<file path="config.mk">
export PLATFORM = asap7
export DESIGN_NAME = bcd_to_binary
export DESIGN_NICKNAME = d
export VERILOG_FILES = /design/src/rtl/bcd_to_binary.sv
export SDC_FILE = /design/constraint.sdc
export NUM_CORES = 1
export LEC_CHECK = 0
export BUFFER_PORTS_ARGS = -buffer_cell BUFx2_ASAP7_75t_R
export CAP_MARGIN = 25
export CORE_ASPECT_RATIO = 1.25
export CORE_UTILIZATION = 40
export CORNER = TC
export CTS_BUF_LIST = BUFx4_ASAP7_75t_R
export DETAILED_ROUTE_END_ITERATION = 8
export SYNTH_ARGS = -nofsm -noshare
export SYNTH_HDL_FRONTEND = slang
export SYNTH_SLANG_ARGS = --single-unit
</file>
<file path="constraint.sdc">
# times in ps, capacitances in fF
create_clock -name clock -period 760 [get_ports clock]
set_clock_uncertainty 10 [all_clocks]
set_input_delay 76 -clock clock [delete_from_list [all_inputs] [get_ports clock]]
set_output_delay 76 -clock clock [all_outputs]
set_load 2 [all_outputs]
</file>
<file path="src/rtl/bcd_to_binary.sv">
// Serial BCD digit link receiver: rebuilds hundreds/tens/ones digits into an 8-bit binary value.
// Latency: a place change registered at edge k is acted on at edge k+1 (outputs visible after k+1).
// Backpressure: none, the link has no flow control; malformed or stalled frames are dropped with an error pulse.
//
// Ports:
//   clock         in   1  single clock, posedge
//   reset         in   1  asynchronous, active-high
//   digit         in   4  BCD digit for the current place
//   digit_place   in   2  2=hundreds, 1=tens, 0=ones (3 never sent)
//   binary        out  8  last good value, held between frames
//   binary_valid  out  1  one-cycle pulse when binary updates
//   error_strobe  out  1  one-cycle pulse when a frame is aborted
//   error_code    out  2  0=sequence 1=bad digit 2=overflow 3=timeout, held between strobes
module bcd_to_binary #(
   parameter int TIMEOUT_POW2 = 5
) (
   input  logic       clock,
   input  logic       reset,
   input  logic [3:0] digit,
   input  logic [1:0] digit_place,
   output logic [7:0] binary,
   output logic       binary_valid,
   output logic       error_strobe,
   output logic [1:0] error_code
);

   typedef enum logic [1:0] {
      HUNT  = 2'd0,
      GOT_H = 2'd1,
      GOT_T = 2'd2
   } state_t;

   localparam logic [1:0] ERR_SEQ     = 2'd0;
   localparam logic [1:0] ERR_DIGIT   = 2'd1;
   localparam logic [1:0] ERR_OVF     = 2'd2;
   localparam logic [1:0] ERR_TIMEOUT = 2'd3;

   state_t                  state_q, state_d;
   logic [3:0]              digit_q, digit_d;
   logic [1:0]              place_q, place_d;
   logic [1:0]              place_prev_q, place_prev_d;
   logic [9:0]              acc_q, acc_d;
   logic [TIMEOUT_POW2-1:0] timer_q, timer_d;
   logic [7:0]              binary_q, binary_d;
   logic                    binary_valid_q, binary_valid_d;
   logic                    error_strobe_q, error_strobe_d;
   logic [1:0]              error_code_q, error_code_d;

   logic       accept;
   logic       bad_digit;
   logic       timeout;
   logic [9:0] acc_next;

   // Each place is held for several cycles, so only the change of place marks a new digit.
   assign accept    = (place_q != place_prev_q);
   assign bad_digit = (digit_q > 4'd9);
   assign timeout   = &timer_q;
   // acc never exceeds 99 before scaling, so acc*10+digit fits in 10 bits.
   assign acc_next  = (acc_q << 3) + (acc_q << 1) + {6'd0, digit_q};

   always_comb begin
      state_d        = state_q;
      digit_d        = digit;
      place_d        = digit_place;
      place_prev_d   = place_q;
      acc_d          = acc_q;
      timer_d        = '0;
      binary_d       = binary_q;
      binary_valid_d = 1'b0;
      error_strobe_d = 1'b0;
      error_code_d   = error_code_q;

      if (accept) begin
         // timer_d stays 0: every accepted digit restarts the inter-digit timeout.
         if (state_q != HUNT && bad_digit) begin
            error_strobe_d = 1'b1;
            error_code_d   = ERR_DIGIT;
            state_d        = HUNT;
         end else begin
            case (state_q)
               HUNT: begin
                  // Resync: only a good hundreds digit opens a frame, anything else is dropped silently.
                  if (place_q == 2'd2 && !bad_digit) begin
                     acc_d   = {6'd0, digit_q};
                     state_d = GOT_H;
                  end
               end
               GOT_H: begin
                  case (place_q)
                     2'd1: begin
                        acc_d   = acc_next;
                        state_d = GOT_T;
                     end
                     2'd2: begin
                        error_strobe_d = 1'b1;
                        error_code_d   = ERR_SEQ;
                        acc_d          = {6'd0, digit_q};
                     end
                     default: begin
                        error_strobe_d = 1'b1;
                        error_code_d   = ERR_SEQ;
                        state_d        = HUNT;
                     end
                  endcase
               end
               GOT_T: begin
                  case (place_q)
                     2'd0: begin
                        if (acc_next <= 10'd255) begin
                           binary_d       = acc_next[7:0];
                           binary_valid_d = 1'b1;
                        end else begin
                           error_strobe_d = 1'b1;
                           error_code_d   = ERR_OVF;
                        end
                        state_d = HUNT;
                     end
                     2'd2: begin
                        // A new hundreds digit restarts the frame rather than just aborting it.
                        error_strobe_d = 1'b1;
                        error_code_d   = ERR_SEQ;
                        acc_d          = {6'd0, digit_q};
                        state_d        = GOT_H;
                     end
                     default: begin
                        error_strobe_d = 1'b1;
                        error_code_d   = ERR_SEQ;
                        state_d        = HUNT;
                     end
                  endcase
               end
               default: state_d = HUNT;
            endcase
         end
      end else if (state_q != HUNT) begin
         if (timeout) begin
            error_strobe_d = 1'b1;
            error_code_d   = ERR_TIMEOUT;
            state_d        = HUNT;
         end else begin
            timer_d = timer_q + 1'b1;
         end
      end
   end

   always_ff @(posedge clock or posedge reset) begin
      if (reset) begin
         state_q        <= HUNT;
         digit_q        <= 4'd0;
         // place_q also resets to the unused place 3, so the reset value itself never counts as a digit
         // while the first real sample after reset always differs from place_prev.
         place_q        <= 2'b11;
         place_prev_q   <= 2'b11;
         acc_q          <= 10'd0;
         timer_q        <= '0;
         binary_q       <= 8'd0;
         binary_valid_q <= 1'b0;
         error_strobe_q <= 1'b0;
         error_code_q   <= 2'd0;
      end else begin
         state_q        <= state_d;
         digit_q        <= digit_d;
         place_q        <= place_d;
         place_prev_q   <= place_prev_d;
         acc_q          <= acc_d;
         timer_q        <= timer_d;
         binary_q       <= binary_d;
         binary_valid_q <= binary_valid_d;
         error_strobe_q <= error_strobe_d;
         error_code_q   <= error_code_d;
      end
   end

   assign binary       = binary_q;
   assign binary_valid = binary_valid_q;
   assign error_strobe = error_strobe_q;
   assign error_code   = error_code_q;

endmodule
</file>
# Word-level counts from Yosys, hierarchy flattened
# Cells that the tools add are included.
[classes]
n_addsub = 3
multipliers = 0
n_div = 0
magnitude_cmp = 2
n_eq_ne = 13
n_shift = 0
n_mux = 36
bitwise_logic = 1
n_reduce_logical = 14
[ops]
columns = ["op", "count"]
rows = [
  ["9-bit case mux with 3 select lines", 1],
  ["2-bit two-way mux", 12],
  ["9-bit two-way mux", 2],
  ["9-bit case mux with 2 select lines", 1],
  ["5-bit two-way mux", 3],
  ["5-bit AND reduction", 3],
  ["1-bit two-way mux", 13],
  ["4-bit != test, second input constant", 3],
  ["10-bit adder", 1],
  ["10-bit by 4-bit adder with 10-bit output", 1],
  ["10-bit by 8-bit less-or-equal comparator with 1-bit output, second input constant", 1],
  ["2-bit case mux with 2 select lines", 2],
  ["2-bit case mux with 3 select lines", 1],
  ["6-bit AND reduction", 1],
  ["2-bit nonzero test", 3],
  ["5-bit by 1-bit adder with 5-bit output, second input constant", 1],
  ["5-bit != test, second input constant", 1],
  ["2-bit by 1-bit equality test with 1-bit output, second input constant", 2],
  ["2-bit equality test, second input constant", 2],
  ["4-bit > comparator, second input constant", 1],
  ["2-bit zero test", 2],
  ["2-bit != test, second input constant", 2],
  ["4-bit by 1-bit != test with 1-bit output, second input constant", 1],
  ["4-bit AND reduction", 1],
  ["other kinds (7)", 8],
]
[totals]
ff_bits = 36
latch_bits = 0
mem_bits_rw = 0
romBits = 0
in_bits = 8
out_inout_bits = 12
wordCells = 79
mem_count = 0

# Logic depth before layout (Yosys ltp)
# Gate-level depths: netlist (run 1).
[depth]
word_depth = 8
ltp_mapped = 13
ltp_nobuf = 11

# Least setup slack after synthesis (run 1)
# No wires, ideal clock.
[synth_path]
path_type = "register to register"
startpoint = "register acc_q[0]"
endpoint = "register binary_q[0] (netlist: binary[0])"
setup_ps = 18.8
arrival_ps = 456.5
required_ps = 731.2
path_slack_ps = 274.7
path_stages_with_launch = 13
path_buffers = 1
synth_period_minus_slack_ps = 485.3
cell_sequence = "DFFASRHQNx1 > FAx1 > INVx1 > FAx1 > INVx1 > MAJx2 > OA211x2 > AO221x1 > AO221x1 > AO21x1 > BUFx6f > INVx4 > OA21x2"
[synth_between]
elab_chain_cells = 4
[synth_rtl]
columns = ["item", "line_no", "rtl"]
rows = [
  ["start, declared", "42", "logic [9:0] acc_q, acc_d;"],
  ["start signal, assigned", "154", "acc_q <= 10'd0;"],
  ["start signal, assigned", "165", "acc_q <= acc_d;"],
  ["10-bit adder", "59", "assign acc_next = (acc_q << 3) + (acc_q << 1) + {6'd0, digit_q};"],
  ["10-bit by 4-bit adder with 10-bit output", "59", ""],
  ["10-bit by 8-bit less-or-equal comparator with 1-bit output", "109", "if (acc_next <= 10'd255) begin"],
  ["5-bit AND reduction (no source line)", "-", ""],
  ["end signal, assigned", "167", "binary_q <= binary_d;"],
  ["end, declared", "44", "logic [7:0] binary_q, binary_d;"],
]
# Every way passes these cells.
# A chain may end at the register's enable or synchronous reset.

# Worst setup path in the final report (run 1)
[layout_path]
startpoint = "register acc_q[2]"
endpoint = "register binary_q[1] (netlist: binary[1])"
# The elaborated chain is that of the path after synthesis.

==> impl_metrics.yaml, run 1 <==
clock_network:
  cts_tree: "done"
  h-tree-depth: 2
  cts_inserted_buffers: 5
  clk_pin_slew_ps: 22
  hold_buffers: 0
  clkSinkCount: 36
  cts_root_buf: "BUFx4"
  cts_setup_buffers: 0
  cts_resized: 0
  cts_max_path_buffers: 2
  clk_latency_ps: 55
setup_path:
  cpPeakStageDelay_ps: 96
  worstSetupPathDepth: 11
  reg2reg_depth: 11
  path_delay_family: "compound AO/OA/AOI/OAI gates"
  reg2reg_slack_ps: 208
  path_max_fanout: 11
  required_ps: 788
  crit_chain: "FAx1 > INVx1 > FAx1 > INVx1 > MAJx2 > OA211x2 > AO221x1 > AO221x1 > AO21x1 > INVx4 > OA21x2"
  cp.arrival_ps: 580
  cp-endpoint: "binary[1]"
  startpoint_type: "flop"
  critPathLaunch: "acc_q[2]"
  criticalPathCategory: "flop to flop"
  critPathCaptureType: "flop"
  worst-path-buf-inv: 3
  r2r_start: "acc_q[2]"
  r2r_end: "binary[1]"
  slowest_stage: "DFFASRHQNx1"
synth:
  synthFlopType: "DFFASRHQNx1"
  synth_common_cells: "36 x DFFASRHQNx1, 34 x INVx1, 16 x XNOR2x2, 12 x AND3x1, 12 x NAND2x1"
  synth.area.top_cells: "DFFASRHQNx1 41%, XNOR2x2 7.7%, INVx1 4.5%"
  synth_most_common_cell: "DFFASRHQNx1"
  ys_seq_area_frac: 0.411
  synth-seq-cells: 36
  postSynth.asyncResetShare: 1.00
  netlist_area_um2: 33.2
  synth_area_leader_cell: "DFFASRHQNx1"
  synthesis.instances: 231
  yosysWarnings: 1
  synth_top_cell_area_share: 0.411
  postSynthAreaPerCell_um2: 0.144
  yosysUniqueCellTypes: 35
grt:
  grt_pass1_wl_um: 919
  grt_pass1_vias: 2045
  grt_max_degree: 37
  grt_use_total: 0.0573
  grt_use_m3: 0.129
  grt_use_m4: 0.0158
  overflow: 0
  use_m2: 0.117
  grt_busiest_layer: "M3"
detailed_routing:
  wirelength_um: 530
  drcViolationCount: 0
  vias: 2059
  via_per_inst: 5.77
  wl_per_cell_um: 1.48
  first_pass_iters: 3
  drt-initial-drc-count: 37
  postRouteAntennaNets: 0
outcome:
  status: "complete, no violations"
placed_design:
  port_buffers: 19
  gp_congestion: 0.545
  dp.final_hpwl_um: 408
  placed_cells: 350
worst_hold_path:
  hp-class: "primary input to flop"
sta:
  finalSetupTns_ps: 0
  slew_violations: 0
  slew_headroom: 0.591
  finalSetupViolCount: 0
  hold_viol_final: 0
  fmax_ghz: 1.81
  worst_slew_pin_slew_ps: 131
  fin_crit_ps: 552
  min_period_over_period: 0.727
  rsz0062_at_grt: "no"
die:
  num_rows: 37
  num_io_pins: 20
  die_w_um: 10.1
  die_height_um: 12.2
  die_area_um2: 124
  start_util: 0.410
  core_um2: 80.9
layout:
  diodes: 0
  nets: 293
  layout-drive-gt1-share: 0.357
  final_cells: 357
  fillerInstances: 442
  multi_input_area_um2: 17.0
  area.growth.synth_to_final_pct: 14.8
  register_area_um2: 13.6
power_and_ir_drop:
  p_leak_nw: 26.2
  pwr-share-seq: 0.306
  power.total_uw: 212
  combPwrFrac: 0.543
  ir_drop_mv: 1.28
  power.switching_uw: 83.2
  sw_frac_of_total: 0.392
  power_frac_clock: 0.151
  power_report.internal_total_uw: 129
  p_per_area_nw_per_um2: 5560
flow_run:
  max_cap_violations: 0
[state kept, by name, indices dropped and copies added (netlist names), 2 cells and up]
name	cells
timer_q	5
state_q	2
error_code	2
acc_q	9
binary	8
place_prev_q	2
digit_q	4
place_prev_d	2
[layout by cell type (no fill, tap or decap), drive strengths merged]
cell type	netlist	final
OA21	11	11
AO221	4	4
AO32	2	2
OR3	10	10
OR4	1	1
AO21	13	13
BUF	10	26
NOR2	6	6
AOI211	1	1
OAI21	5	5
AND4	1	1
TIEHI	1	36
AND2	15	15
OA211	4	4
AOI22	1	1
AOI21	6	6
DFFASRHQN	36	36
FA	2	2
XOR2	7	7
NAND2	13	13
INV	35	36
AO22	3	3
AND5	1	1
OR2	9	9
AO211	2	2
XNOR2	16	16
MAJ	4	4
AND3	12	12
[cell families after synthesis]
kind of cell	after synthesis	synth area share
XOR/XNOR	23	0.111
other	1	0.00132
buffers and inverters	45	0.0756
AO/OA/AOI/OAI	52	0.183
flip-flops	36	0.411
AND/OR/NAND/NOR	68	0.190
adder cells (fa/ha/maj)	6	0.0281
[power by group through the flow]
stage               sequential (mW)  combinational (mW)  clock (mW)
detailed placement           0.0664               0.115           0
floorplan                    0.0581               0.111           0
finish                       0.0649               0.115      0.0319
CTS                          0.0652               0.115      0.0327
global placement             0.0663               0.115           0
global route                 0.0660               0.121      0.0341
[worst min-delay path by stage]
stage | start | to | depth (start not counted)
global placement | error_code[0] | error_code[0] | 1
global route | digit[0] | digit_q[0] | 1
CTS | digit[0] | digit_q[0] | 1
floorplan | error_code[0] | error_code[0] | 1
finish | digit[1] | digit_q[1] | 1
detailed placement | error_code[0] | error_code[0] | 1
[metal layers]
metal / wire length, um / share of wire / vias to the layer above
M3: 300 / 0.57 / 55
M1: - / - / 817
M5: 14 / 0.026 / 0
M7: 0 / 0 / -
M2: 197 / 0.37 / 1170
M4: 18 / 0.034 / 17
M6: 0 / 0 / 0
[metrics by stage]
step | area, um2 | setup WS, ps | hold slack [ps] | util
detailed placement | 37.4 | 212 | 48.1 | 0.462
CTS | 38.1 | 208 | 9.11 | 0.471
floorplan | 34.7 | 275 | 45.2 | -
global placement | 37.4 | 218 | 47.9 | 0.462
global route | 38.1 | 177 | 6.94 | 0.471
finish | 38.1 | 208 | 9.60 | 0.471
[final cells by class]
cell class / count / share of cell area
clock inverter: 1 / 0.00153
clock buffer: 6 / 0.0161
tap: 74 / 0.0567
sequential: 36 / 0.358
multi-input combinational: 149 / 0.446
timing repair buffer: 20 / 0.0387
inverter: 35 / 0.0413
tie: 36 / 0.0413
(Power assumes the default switching activity.)
==> run 2, diff against run 1 <==
Clock period 760 ps to 450 ps, I/O delays scaled along.
==> run 2 against run 1 <==
Effect of this change:
- the flow now finishes with violations (negative setup slack)
- die area unchanged
- global-route usage increased by 0.33 points
- cell area increased by 6.2%
- clock power increased by 70%
- fmax increased by 22%
- count of clock-buffer cells in the layout decreased by 1
- final cell count increased by 8.1%
- combinational power increased by 88%
- sequential cell count unchanged
- sequential power increased by 59%
- power increased by 76%
- first-iteration DRC count increased by 22%
- highest routed layer unchanged
==> impl_metrics.yaml, run 2 (same netlist as run 1, synthesis figures left out) <==
outcome:
  status: "finished, violations left"
  violations: "negative setup slack"
layout:
  fillerInstances: 439
  layout-drive-gt1-share: 0.417
  top_register: "acc_q"
  diodes: 0
  largest_reg_flops: 9
  nets: 321
  area.growth.synth_to_final_pct: 21.9
  final_cell_mix: "36 x DFFASRHQNx1, 36 x TIEHIx1, 34 x INVx1, 32 x BUFx2, 16 x XNOR2x2"
detailed_routing:
  postRouteAntennaNets: 0
  wl_per_cell_um: 1.50
  first_pass_iters: 4
  via_per_inst: 5.68
  wirelength_um: 579
  vias: 2192
  drt-initial-drc-count: 45
  drcViolationCount: 0
sta:
  min_period_over_period: 1.01
  worst_slew_pin_slew_ps: 154
  finalSetupTns_ps: -9.02
  fin_ws_ps: -2.26
  fin_hold_ws_ps: 11.0
  rsz0062_at_grt: "yes"
  fmax_ghz: 2.21
  hold_viol_final: 0
  slew_violations: 0
  finalSetupViolCount: 5
  slew_headroom: 0.518
  fin_crit_ps: 452
clock_network:
  cts_root_buf: "BUFx4"
  cts_tree: "done"
  clkSinkCount: 36
  cts_max_path_buffers: 2
  clk_latency_ps: 56
  h-tree-depth: 2
  cts_inserted_buffers: 5
  clk_pin_slew_ps: 23
power_and_ir_drop:
  power.switching_uw: 147
  combPwrFrac: 0.579
  power_report.internal_total_uw: 226
  p_per_area_nw_per_um2: 9240
  ir_drop_mv: 1.86
  sw_frac_of_total: 0.394
  p_leak_nw: 29.2
  power_frac_clock: 0.145
  pwr-share-seq: 0.276
die:
  core_um2: 80.9
  start_util: 0.410
  die_area_um2: 124
  num_io_pins: 20
  num_rows: 37
  die_height_um: 12.2
  die_w_um: 10.1
setup_path:
  path_max_fanout: 9
  startpoint_type: "flop"
  required_ps: 480
  criticalPathCategory: "flop to flop"
  critPathCaptureType: "flop"
  critPathLaunch: "acc_q[1]"
  r2r_start: "acc_q[1]"
  cp.arrival_ps: 482
grt:
  grt_pass1_vias: 2173
  grt_max_degree: 21
  grt_use_total: 0.0606
  grt_pass1_wl_um: 972
  overflow: 0
placed_design:
  gp_congestion: 0.557
  dp.final_hpwl_um: 442
  port_buffers: 19
flow_run:
  max_cap_violations: 0
worst_hold_path:
  hp-class: "primary input to async pin"
[run 2: stage by stage]
stage                     area [um2]  instances  setup slack, ps  power (mW)   util
after floorplan                 34.7        266            -24.2       0.286      -
after global placement          38.2        358            -8.62       0.312  0.472
after detailed placement        38.2        358            -18.4       0.313  0.472
after CTS                       39.8        379            0.680       0.369  0.492
after global routing            40.4        386            -13.4       0.390  0.500
final                           40.4        386            -2.26       0.374  0.500
[run 2: cell type report]
type / instances / area (um2) / area share
tap: 74 / 2.16 / 0.0534
clock buffer: 5 / 0.510 / 0.0126
inverter: 35 / 1.60 / 0.0397
clock inverter: 3 / 0.175 / 0.00433
multi-input combinational: 149 / 17.0 / 0.420
timing repair buffer: 48 / 3.79 / 0.0937
tie: 36 / 1.57 / 0.0389
sequential: 36 / 13.6 / 0.337
[run 2: repair_timing]
action,4_1_cts,5_1_grt
setup buffers,1,6
pin swaps,2,5
resized for setup,0,1
endpoints found under the hold margin,6,0
endpoints found under the setup margin,12,9
hold buffers,12,0
cloned,0,1
[run 2: power groups by stage]
stage	sequential (mW)	clock [mW]	combinational, mW
global route	0.105	0.0582	0.228
detailed placement	0.106	0	0.207
global placement	0.106	0	0.207
floorplan	0.0981	0	0.188
CTS	0.103	0.0553	0.211
finish	0.103	0.0543	0.216
[run 2: worst paths after layout]
| kind | to | slack, ps | cells after the start |
|---|---|---|---|
| max | binary[4] | -2 | 12 |
| min | error_code[1] | 11 | 2 |
| max reg2reg | binary[4] | -2 | 12 |
| min reg2reg | error_code[0] | 48 | 1 |
| max in group asynchronous | acc_q[4] | 321 | 3 |
| min in group clock | digit_q[3] | 11 | 3 |
[run 2: layer usage]
| metal | wire (um) | GRT usage |
|---|---|---|
| M6 | 0 | 0 |
| M4 | 28 | 0.0174 |
| M3 | 334 | 0.143 |
| M7 | 0 | 0 |
| M2 | 204 | 0.118 |
| M5 | 11 | 0.0122 |
[run 2: worst max-delay path: stages, from the launching register on]
cell and delay [ps]:
DFFASRHQNx1 65, XNOR2x2 42, OR3x1 40, FAx1 52, INVx1 17, MAJx2 28
OA211x2 30, AO221x1 32, AO221x1 29, AO21x1 28, BUFx6f 25, INVx6 12
OA21x2 21
